===== src/rtl/scoreboard_pkg.sv =====
// Shared constants, width helper and slot record for the multi-port command scoreboard.
package scoreboard_pkg;

  localparam int PROC_COUNT = 4;
  localparam int KEY_W_DEF  = 8;
  localparam int VAL_W_DEF  = 2;

  // Bits needed to hold the value n itself (0..n), e.g. a 0..ENTRIES occupancy counter.
  function automatic int clog2_1(input int n);
    int w;
    w = 1;
    for (int i = 0; i < 31; i++) begin
      if ((1 << i) <= n) w = i + 1;
    end
    return w;
  endfunction

  typedef struct packed {
    logic                 valid;
    logic [KEY_W_DEF-1:0] key;
    logic [VAL_W_DEF-1:0] val;
  } slot_t;

endpackage


===== src/rtl/sb_match.sv =====
// Combinational key matcher: compares one key against every valid slot.
module sb_match #(
  parameter int ENTRIES = 8,
  parameter int KEY_W   = 8,
  parameter int IDX_W   = 3
) (
  input  logic [KEY_W-1:0]         i_key,
  input  logic [ENTRIES-1:0]       i_valid,
  input  logic [ENTRIES*KEY_W-1:0] i_keys,
  output logic [ENTRIES-1:0]       o_hit_vec,
  output logic                     o_any_hit,
  output logic [IDX_W-1:0]         o_idx
);

  genvar gi;
  generate
    for (gi = 0; gi < ENTRIES; gi++) begin : g_cmp
      assign o_hit_vec[gi] = i_valid[gi] && (i_keys[gi*KEY_W +: KEY_W] == i_key);
    end
  endgenerate

  assign o_any_hit = |o_hit_vec;

  // Keys are unique among valid slots, so at most one bit is set and OR-encoding is exact.
  always_comb begin
    o_idx = '0;
    for (int i = 0; i < ENTRIES; i++) begin
      if (o_hit_vec[i]) o_idx = o_idx | IDX_W'(i);
    end
  end

endmodule


===== src/rtl/scoreboard_mp.sv =====
// Multi-port associative scoreboard: command ID -> processor ID, with insert/update,
// delete, flush and RD_PORTS pipelined lookups.
module scoreboard_mp
  import scoreboard_pkg::*;
#(
  parameter int ENTRIES  = 8,
  parameter int KEY_W    = KEY_W_DEF,
  parameter int VAL_W    = VAL_W_DEF,
  parameter int RD_PORTS = 2
) (
  input  logic                        i_clk,
  input  logic                        i_rstn,
  input  logic                        i_wr_valid,
  input  logic [KEY_W-1:0]            i_wr_key,
  input  logic [VAL_W-1:0]            i_wr_val,
  input  logic                        i_del_valid,
  input  logic [KEY_W-1:0]            i_del_key,
  input  logic                        i_flush,
  input  logic [RD_PORTS-1:0]         i_rd_valid,
  input  logic [RD_PORTS*KEY_W-1:0]   i_rd_key,
  output logic [RD_PORTS-1:0]         o_rd_ack,
  output logic [RD_PORTS-1:0]         o_rd_hit,
  output logic [RD_PORTS*VAL_W-1:0]   o_rd_val,
  output logic                        o_wr_err,
  output logic [clog2_1(ENTRIES)-1:0] o_count,
  output logic                        o_full,
  output logic                        o_empty
);

  localparam int CNT_W = clog2_1(ENTRIES);
  localparam int IDX_W = (ENTRIES > 1) ? $clog2(ENTRIES) : 1;

  logic [ENTRIES-1:0]       r_valid;
  logic [KEY_W-1:0]         r_key [ENTRIES];
  logic [VAL_W-1:0]         r_val [ENTRIES];
  logic [CNT_W-1:0]         r_count;
  logic                     r_full;
  logic                     r_empty;
  logic                     r_wr_err;
  logic [RD_PORTS-1:0]      r_rd_ack;
  logic [RD_PORTS-1:0]      r_rd_hit;
  logic [RD_PORTS*VAL_W-1:0] r_rd_val;

  logic [ENTRIES*KEY_W-1:0] w_keys;
  logic [ENTRIES-1:0]       w_wr_hitvec;
  logic [ENTRIES-1:0]       w_del_hitvec;
  logic                     w_wr_hit;
  logic                     w_del_hit;
  logic [IDX_W-1:0]         w_wr_idx;
  logic [IDX_W-1:0]         w_del_idx;
  logic [RD_PORTS-1:0][ENTRIES-1:0] w_rd_hitvec;
  logic [RD_PORTS-1:0]              w_rd_hit;
  logic [RD_PORTS-1:0][IDX_W-1:0]   w_rd_idx;
  logic [IDX_W-1:0]         w_free_idx;
  logic                     w_has_free;
  logic                     w_wr_kill;
  logic                     w_do_upd;
  logic                     w_do_alloc;
  logic                     w_do_del;
  logic                     w_wr_err;
  logic [CNT_W-1:0]         w_count_next;
  logic                     w_unused_hitvecs;

  genvar gi;
  generate
    for (gi = 0; gi < ENTRIES; gi++) begin : g_keys
      assign w_keys[gi*KEY_W +: KEY_W] = r_key[gi];
    end
    for (gi = 0; gi < RD_PORTS; gi++) begin : g_rd_match
      sb_match #(.ENTRIES(ENTRIES), .KEY_W(KEY_W), .IDX_W(IDX_W)) u_rd_match (
        .i_key    (i_rd_key[gi*KEY_W +: KEY_W]),
        .i_valid  (r_valid),
        .i_keys   (w_keys),
        .o_hit_vec(w_rd_hitvec[gi]),
        .o_any_hit(w_rd_hit[gi]),
        .o_idx    (w_rd_idx[gi])
      );
    end
  endgenerate

  sb_match #(.ENTRIES(ENTRIES), .KEY_W(KEY_W), .IDX_W(IDX_W)) u_wr_match (
    .i_key    (i_wr_key),
    .i_valid  (r_valid),
    .i_keys   (w_keys),
    .o_hit_vec(w_wr_hitvec),
    .o_any_hit(w_wr_hit),
    .o_idx    (w_wr_idx)
  );

  sb_match #(.ENTRIES(ENTRIES), .KEY_W(KEY_W), .IDX_W(IDX_W)) u_del_match (
    .i_key    (i_del_key),
    .i_valid  (r_valid),
    .i_keys   (w_keys),
    .o_hit_vec(w_del_hitvec),
    .o_any_hit(w_del_hit),
    .o_idx    (w_del_idx)
  );

  // Slot selection uses the encoded indices; the one-hot vectors are not needed here.
  assign w_unused_hitvecs = ^{w_rd_hitvec, w_wr_hitvec, w_del_hitvec};

  always_comb begin
    w_free_idx = '0;
    w_has_free = 1'b0;
    for (int i = ENTRIES - 1; i >= 0; i--) begin
      if (!r_valid[i]) begin
        w_free_idx = IDX_W'(i);
        w_has_free = 1'b1;
      end
    end
  end

  // A same-key delete cancels the write; a slot freed this cycle is never reused this cycle.
  always_comb begin
    w_wr_kill    = i_flush || (i_del_valid && (i_del_key == i_wr_key));
    w_do_upd     = i_wr_valid && !w_wr_kill && w_wr_hit;
    w_do_alloc   = i_wr_valid && !w_wr_kill && !w_wr_hit && w_has_free;
    w_wr_err     = i_wr_valid && !w_wr_kill && !w_wr_hit && !w_has_free;
    w_do_del     = i_del_valid && !i_flush && w_del_hit;
    w_count_next = i_flush ? '0 : (r_count + CNT_W'(w_do_alloc) - CNT_W'(w_do_del));
  end

  always_ff @(posedge i_clk or negedge i_rstn) begin
    if (!i_rstn) begin
      r_valid <= '0;
      for (int i = 0; i < ENTRIES; i++) begin
        r_key[i] <= '0;
        r_val[i] <= '0;
      end
    end else if (i_flush) begin
      r_valid <= '0;
    end else begin
      if (w_do_del) r_valid[w_del_idx] <= 1'b0;
      if (w_do_upd) r_val[w_wr_idx] <= i_wr_val;
      if (w_do_alloc) begin
        r_valid[w_free_idx] <= 1'b1;
        r_key[w_free_idx]   <= i_wr_key;
        r_val[w_free_idx]   <= i_wr_val;
      end
    end
  end

  always_ff @(posedge i_clk or negedge i_rstn) begin
    if (!i_rstn) begin
      r_count  <= '0;
      r_full   <= 1'b0;
      r_empty  <= 1'b1;
      r_wr_err <= 1'b0;
    end else begin
      r_count  <= w_count_next;
      r_full   <= (w_count_next == CNT_W'(ENTRIES));
      r_empty  <= (w_count_next == '0);
      r_wr_err <= w_wr_err;
    end
  end

  // Lookups observe the table as it stood before this edge's modifications.
  always_ff @(posedge i_clk or negedge i_rstn) begin
    if (!i_rstn) begin
      r_rd_ack <= '0;
      r_rd_hit <= '0;
      r_rd_val <= '0;
    end else begin
      for (int p = 0; p < RD_PORTS; p++) begin
        r_rd_ack[p] <= i_rd_valid[p];
        r_rd_hit[p] <= i_rd_valid[p] && w_rd_hit[p];
        r_rd_val[p*VAL_W +: VAL_W] <= (i_rd_valid[p] && w_rd_hit[p]) ? r_val[w_rd_idx[p]] : '0;
      end
    end
  end

  assign o_rd_ack = r_rd_ack;
  assign o_rd_hit = r_rd_hit;
  assign o_rd_val = r_rd_val;
  assign o_wr_err = r_wr_err;
  assign o_count  = r_count;
  assign o_full   = r_full;
  assign o_empty  = r_empty;

endmodule


===== config.mk =====
export PLATFORM = asap7
export DESIGN_NAME = scoreboard_mp
export DESIGN_NICKNAME = d
export VERILOG_FILES = /design/src/rtl/scoreboard_pkg.sv /design/src/rtl/sb_match.sv /design/src/rtl/scoreboard_mp.sv
export SDC_FILE = /design/constraint.sdc
export NUM_CORES = 1
export LEC_CHECK = 0
export BUFFER_PORTS_ARGS = -buffer_cell BUFx3_ASAP7_75t_R
export CORE_MARGIN = 2
export CORE_UTILIZATION = 50
export CORNER = TC
export DETAILED_ROUTE_END_ITERATION = 6
export GPL_ROUTABILITY_DRIVEN = 0
export PLACE_DENSITY = 0.69
export REMOVE_ABC_BUFFERS = 1
export SETUP_SLACK_MARGIN = 5.0
export SLEW_MARGIN = 5
export SYNTH_ARGS = -nofsm -noshare
export SYNTH_HDL_FRONTEND = slang
export SYNTH_SLANG_ARGS = --single-unit

===== constraint.sdc =====
# times in ps, capacitances in fF
create_clock -name i_clk -period 622 [get_ports i_clk]
set_input_delay 93.3 -clock i_clk [delete_from_list [all_inputs] [get_ports i_clk]]
set_output_delay 93.3 -clock i_clk [all_outputs]
set_load 10 [all_outputs]

==> results of run 1 <==
## placed cells by master (no fill, tap or decap), types with 14 or more instances in the layout
cell	instances
OR4x1	38
OR3x1	46
XOR2x2	84
NOR2x1	49
NAND2x1	84
BUFx3	65
AND2x2	23
AND4x1	16
DFFASRHQNx1	103
AO21x1	42
OA21x2	58
INVx1	45
TIEHIx1	103
OA211x2	14
AND3x1	23
XNOR2x2	157
## routing by layer
| layer | GRT usage | vias to the layer above | wire, um |
|---|---|---|---|
| M1 | - | 3244 | - |
| M2 | 0.229 | 5250 | 1260 |
| M3 | 0.190 | 661 | 1640 |
| M4 | 0.0255 | 27 | 437 |
| M5 | 0.0145 | 0 | 38 |
| M6 | 0 | 0 | 0 |
| M7 | 0 | - | 0 |
## state kept, by name (all words and copies together), names as in the netlist
register and cells:
o_rd_hit 2, r_key 64, o_empty 1, o_wr_err 1, o_rd_val 4, r_valid 8
o_full 1, o_rd_ack 2, o_count 4, r_val 16
## metrics by stage
step / util / cells
after CTS: 0.536 / 1169
after global placement: 0.530 / 1154
final: 0.536 / 1169
after floorplan: - / 969
after global routing: 0.536 / 1169
after detailed placement: 0.530 / 1154
## final cells by class
cell class	count	area share
sequential	103	0.274
tap	120	0.0245
clock buffer	12	0.0105
inverter	46	0.0142
timing repair buffer	65	0.0399
multi-input combinational	717	0.604
clock inverter	3	0.00204
tie	103	0.0316
## final timing paths
kind	cells after the start	end	slack, ps	from
setup reg to reg	14	o_full	72	r_key[37]
max in group asynchronous	2	r_key[36]	438	i_rstn
setup / recovery	14	o_full	72	r_key[37]
hold / removal	1	o_rd_ack[0]	21	i_rd_valid[0]
min in group asynchronous	1	o_count[3]	34	i_rstn
hold reg to reg	2	r_val[5]	76	r_val[5]
## where the power goes
part	leakage (nW)	total [mW]	internal [mW]	switching [mW]
logic	87.8	0.201	0.123	0.0779
registers	19.2	0.213	0.180	0.0326
clock network	2.29	0.117	0.0479	0.0694
total	109	0.531	0.352	0.180
## kinds of logic after synthesis
kind of cell / share of synthesized area
other cells: 0.000321
flops: 0.287
compound gates: 0.127
buf+inv: 0.0809
fa+ha+maj: 0.00150
simple gates: 0.215
xor+xnor: 0.289
==> metrics.csv, run 1 <==
metric,value,unit
fmax,1820,MHz
Setup Buffers After CTS,0,
Placement Cell Area,141,um^2
Fillers,1389,
CTS hold repair buffers,0,
Reg area,39.0,um^2
max_cap viols,0,
Horiz. Die Dim,20.5,um
worst skew pair latency,71,ps
Final Skew,6.88,ps
Setup-failing EPs final,0,
top cell type by total area after synthesis,DFFASRHQNx1,
post-CTS sizing,0,
CP max stage delay,94,ps
Critical Path AT,603,ps
Mapped Cells,959,
Multi-input gate area,86.1,um^2
Synth Area per Inst,0.142,um^2
"Slowest-stage cell, CP",DFFASRHQNx1,
critical-path cell list,XNOR2x2 > OR4x1 > OR4x1 > AND4x1 > AOI21x1 > XNOR2x2 > AND2x2 > FAx1 > XNOR2x2 > XNOR2x2 > AND2x2 > NOR2x1 > OA21x2 > AND3x2,
Synth cell types,48,
Power Density,3730,mW/mm^2
Congestion Overflow GR,0,
Pre-Repair DR Iteration Count,4,
routed vias,9182,
area grow syn2layout,4.73,%
relative slew slack,0.381,
CP Class,flip-flop to flip-flop,
Vias/cell,7.85,
clk slew on worst S/H paths,33,ps
first-pass GRT wire length,4800,um
Layout Nets,1087,
CTS tree,built,
vias in the first global route,7677,
die footprint,420,um^2
pin count of the biggest net entering global routing,61,
Die Height,20.5,um
"delay-heaviest family, CP",simple AND/OR/NAND/NOR gates,
Bufs and invs on worst path,0,
Post-synth ARST share,1.00,
post-route cell area,143,um^2
Inserted Clock Buffers,9,
setup_tns,0,ps
H-tree levels,3,
DRC viols,0,
synth top area cells,"DFFASRHQNx1 29%, XNOR2x2 18%, XOR2x2 9.9%",
RSZ-0062 raised after global routing,false,
Ports,56,
Antenna Cells,0,
total core area,266,um^2
most used cell along the critical path,XNOR2x2,
setup ws final,72.2,ps
CP startpoint kind,flip-flop,
Final HPWL DP,2460,um
final slew viol count,0,
Post-Route WL,3370,um
Design Power,0.531,mW
peak supply drop,1450,uV
LEAKAGE,109,nW
Port Buf Inserts,55,
Synth Cell Area,136,um^2
wire per inst,2.88,um
Sink Count,103,
Critical Path RT,675,ps
CP Capture Type,flip-flop,
cell with the most instances after synthesis,XNOR2x2,
Std-Cell Rows,60,
clk buf depth,2,
GRT Overall Usage,0.0947,
Slew @ Worst Pin,198,ps
CP max FO,6,
HP Class,input pin to flip-flop,
top post-synthesis cells by count,"157 x XNOR2x2, 103 x DFFASRHQNx1, 84 x NAND2x1, 84 x XOR2x2, 58 x OA21x2",
layout cell share with drive strength beyond 1,0.422,
sequential area share after synthesis,0.287,
Routed Antenna Nets,0,
Root Driver,BUFx4,
initial cell density of the core,0.512,
final hold vios,0,
final hold slack,21.0,ps
Yosys reg bits,103,
Post-synth top flop,DFFASRHQNx1,
Setup WS pre-CTS,36.2,ps
top cell type's share of synthesized area,0.287,
Tmin final,550,ps
status,completed,
fin crit share,0.884,
Synth Warn #,1,
Starting DRT DRC Count,211,
No activity file was read; power rests on OpenSTA's default activity.
==> run 2, diff against run 1 <==
- CORE_MARGIN: 2 -> default
==> metrics.csv, run 2 (synthesis results as in run 1) <==
metric,value,unit
CTS hold repair buffers,0,
routed vias,9315,
clk slew on worst S/H paths,34,ps
area grow syn2layout,5.15,%
Horiz. Die Dim,18.5,um
Layout Nets,1094,
Antenna Cells,0,
LEAKAGE,110,nW
Reg power frac,0.405,
Critical Path RT,674,ps
number of flip-flops in the largest register,64,
Congestion Overflow GR,0,
Switching Share,0.348,
CP max FO,5,
Final HPWL DP,2450,um
Pre-Repair DR Iteration Count,4,
M4 WL,384,um
Std-Cell Rows,60,
HP Class,input pin to flip-flop,
Final Skew,6.58,ps
worst skew pair latency,71,ps
pin count of the biggest net entering global routing,71,
Setup-failing EPs final,0,
Routed Antenna Nets,0,
CTS tree,built,
clk buf depth,2,
internal power,0.343,mW
Critical Path AT,606,ps
max_cap viols,0,
Vias/cell,7.91,
wire length on M2,1260,um
post-CTS sizing,0,
Design Power,0.526,mW
relative slew slack,0.243,
sw power,0.183,mW
Port Buf Inserts,55,
vias in the first global route,7851,
Fillers,1432,
CP Class,flip-flop to flip-flop,
initial cell density of the core,0.510,
Setup Buffers After CTS,0,
total core area,267,um^2
GRT Overall Usage,0.115,
most frequent cells in the layout,"157 x XNOR2x2, 103 x DFFASRHQNx1, 103 x TIEHIx1",
setup_tns,0,ps
Ports,56,
final hold vios,0,
H-tree levels,3,
RSZ-0062 raised after global routing,false,
DRC viols,0,
Tmin final,554,ps
wire per inst,2.84,um
Regs by FF count,"r_key x64, r_val x16, r_valid x8",
first-pass GRT wire length,4770,um
layout cell share with drive strength beyond 1,0.427,
fin crit share,0.890,
Root Driver,BUFx4,
status,completed,
fmax,1810,MHz
CP Capture Type,flip-flop,
Slew @ Worst Pin,242,ps
peak supply drop,1520,uV
Die Height,18.5,um
Inserted Clock Buffers,9,
die footprint,342,um^2
Post-Route WL,3340,um
"commonest non-fill, non-tap cell in the layout",XNOR2x2,
M3 wire length,1640,um
Comb power frac,0.382,
Biggest register,r_key,
final slew viol count,0,
Starting DRT DRC Count,173,
Clock power frac,0.212,
Sink Count,103,
CP startpoint kind,flip-flop,
Power Density,3670,mW/mm^2
## run 2: cell count changes in the layout (fill, tap and decap cells not counted), sizes merged
cell / before / now
BUF: 77 / 83
INV: 49 / 51
## run 2: final cells by class
| class | count | area, um^2 | area share |
|---|---|---|---|
| Timing Repair Buffer | 72 | 6.36 | 0.0444 |
| Tap cell | 120 | 3.50 | 0.0244 |
| Tie cell | 103 | 4.51 | 0.0315 |
| Clock inverter | 5 | 0.496 | 0.00346 |
| Multi-Input combinational cell | 717 | 86.1 | 0.601 |
| Sequential cell | 103 | 39.0 | 0.273 |
| Inverter | 46 | 2.03 | 0.0142 |
| Clock buffer | 11 | 1.20 | 0.00835 |
## run 2: metal layers
layer	global-route usage	share of wire
M2	0.279	0.38
M3	0.234	0.49
M4	0.0272	0.12
M5	0.0210	0.016
M6	0	0
M7	0	0
## run 2: path summary, 6_finish.rpt
kind,startpoint,endpoint,slack [ps],cells past startpoint
min reg2reg,r_val[5],r_val[5],77,2
max,r_key[10],o_full,68,14
min in group asynchronous,i_rstn,o_full,28,1
max in group asynchronous,i_rstn,r_key[52],432,2
max reg2reg,r_key[10],o_full,68,14
min,i_rd_valid[1],o_rd_ack[1],19,1
## run 2: worst max-delay path: stages, from the launching register on
cell,delay [ps]
DFFASRHQNx1,89
XNOR2x2,46
OR5x1,51
OA33x2,46
NAND3x1,32
OR4x2,30
XNOR2x2,40
AND2x2,23
FAx1,23
XNOR2x2,43
XNOR2x2,25
AND2x2,21
NOR2x1,11
OA21x2,24
AND3x2,28
## run 2: power by group through the flow
| stage | Combinational (mW) | Clock (mW) | Sequential, mW |
|---|---|---|---|
| after floorplan | 0.158 | 0 | 0.214 |
| after global placement | 0.198 | 0 | 0.219 |
| after detailed placement | 0.199 | 0 | 0.218 |
| after CTS | 0.200 | 0.112 | 0.213 |
| after global routing | 0.207 | 0.118 | 0.214 |
| final | 0.201 | 0.112 | 0.213 |
## run 2: metrics by stage
step | std cells | util | hold WS [ps] | setup WS, ps | instance area [um^2]
4_1_cts | 1177 | 0.537 | 18.7 | 72.8 | 143
2_1_floorplan | 969 | - | 66.6 | 102 | 132
3_5_place_dp | 1161 | 0.530 | 77.3 | 33.1 | 142
5_1_grt | 1177 | 0.537 | 15.6 | 58.6 | 143
6_report | 1177 | 0.537 | 19.3 | 68.4 | 143
3_3_place_gp | 1161 | 0.530 | 77.5 | 39.2 | 142
==> run 3, diff against run 2 <==
- GPL_TIMING_DRIVEN: default -> 0
==> metrics.csv, run 3 (synthesis results as in run 1) <==
metric,value,unit
CP max FO,6,
Final HPWL DP,2280,um
clk buf depth,2,
Fillers,1387,
Horiz. Die Dim,18.5,um
peak supply drop,2110,uV
M3 wire length,1600,um
Critical Path RT,676,ps
final slew viol count,0,
Slew @ Worst Pin,195,ps
CP max stage delay,93,ps
CP Class,flip-flop to flip-flop,
pin count of the biggest net entering global routing,42,
Vias/cell,7.95,
CTS hold repair buffers,0,
Antenna Cells,0,
Regs by FF count,"r_key x64, r_val x16, r_valid x8",
HP Class,input pin to flip-flop,
post-layout util,0.536,
fin crit share,0.900,
setup_tns,0,ps
final hold vios,0,
critical-path cell list,XNOR2x2 > OR5x1 > OA33x2 > NAND3x1 > OR4x2 > XNOR2x2 > AND2x2 > FAx1 > XNOR2x2 > XNOR2x2 > AND2x2 > NOR2x1 > OA21x2 > AND3x2,
first-pass GRT wire length,4750,um
Power Density,3690,mW/mm^2
status,completed,
Routed Antenna Nets,0,
area grow syn2layout,4.97,%
wire length on M2,1220,um
Layout Nets,1080,
H-tree levels,3,
Critical Path AT,613,ps
Congestion Overflow GR,0,
Biggest register,r_key,
number of flip-flops in the largest register,64,
relative slew slack,0.391,
routed vias,9244,
fmax,1790,MHz
post-CTS sizing,0,
layout cell share with drive strength beyond 1,0.419,
RSZ-0062 raised after global routing,false,
Die Height,18.5,um
most used cell along the critical path,XNOR2x2,
wire per inst,2.79,um
worst skew pair latency,72,ps
Starting DRT DRC Count,185,
LEAKAGE,109,nW
Sink Count,103,
most frequent cells in the layout,"157 x XNOR2x2, 103 x DFFASRHQNx1, 103 x TIEHIx1",
Pre-Repair DR Iteration Count,4,
initial cell density of the core,0.510,
GRT Overall Usage,0.114,
CP Capture Type,flip-flop,
Post-Route WL,3240,um
DRC viols,0,
CP startpoint kind,flip-flop,
total core area,267,um^2
Design Power,0.527,mW
"Slowest-stage cell, CP",DFFASRHQNx1,
"commonest non-fill, non-tap cell in the layout",XNOR2x2,
Std-Cell Rows,60,
Inserted Clock Buffers,9,
Setup-failing EPs final,0,
CTS tree,built,
Port Buf Inserts,55,
Root Driver,BUFx4,
die footprint,342,um^2
Reg area,39.0,um^2
clk slew on worst S/H paths,34,ps
max_cap viols,0,
Multi-input gate area,86.1,um^2
Final Skew,7.24,ps
Ports,56,
Setup Buffers After CTS,0,
Tmin final,560,ps
M4 WL,373,um
vias in the first global route,7988,
run 3: routing by layer:
metal	global-route usage	vias up	part of all wire
M3	0.232	645	0.49
M1	-	3230	-
M4	0.0235	43	0.12
M2	0.283	5326	0.38
M6	0	0	0
M7	0	-	0
M5	0.0163	0	0.015
run 3: worst paths after layout:
kind / startpoint / end / slack [ps] / cells past startpoint
setup / recovery: r_key[9] / o_full / 62 / 14
hold / removal: i_rd_valid[0] / o_rd_ack[0] / 19 / 1
setup reg to reg: r_key[9] / o_full / 62 / 14
hold reg to reg: r_val[4] / r_val[4] / 76 / 2
max in group asynchronous: i_rstn / r_key[51] / 494 / 3
min in group asynchronous: i_rstn / o_count[0] / 20 / 1
run 3: layout make-up:
class / count / area share
inverter: 46 / 0.0142
tap: 120 / 0.0245
multi-input combinational: 717 / 0.602
sequential: 103 / 0.273
clock buffer: 10 / 0.00785
tie: 103 / 0.0315
clock inverter: 6 / 0.00591
timing repair buffer: 58 / 0.0408
run 3: through the flow:
step           area [um^2]  worst slack (ps)  hold slack [ps]  instances
2_1_floorplan          132               102             66.6        969
3_3_place_gp           140              18.8             77.3       1144
3_5_place_dp           141              18.2             77.3       1147
4_1_cts                143              65.3             17.5       1163
5_1_grt                143              52.2             14.9       1163
6_report               143              62.5             18.6       1163
run 3: power breakdown:
part | switching, mW | total, mW | internal (mW)
Clock | 0.0759 | 0.115 | 0.0394
Combinational | 0.0741 | 0.197 | 0.123
Sequential | 0.0345 | 0.215 | 0.180
Total | 0.184 | 0.527 | 0.343
run 3: critical path, delay by kind of cell, from the launching register on:
family | cells | cell delay, ps
AO/OA/AOI/OAI | 2 | 72
XOR/XNOR | 4 | 155
adder cells (fa/ha/maj) | 1 | 23
flip-flops | 1 | 93
AND/OR/NAND/NOR | 7 | 196
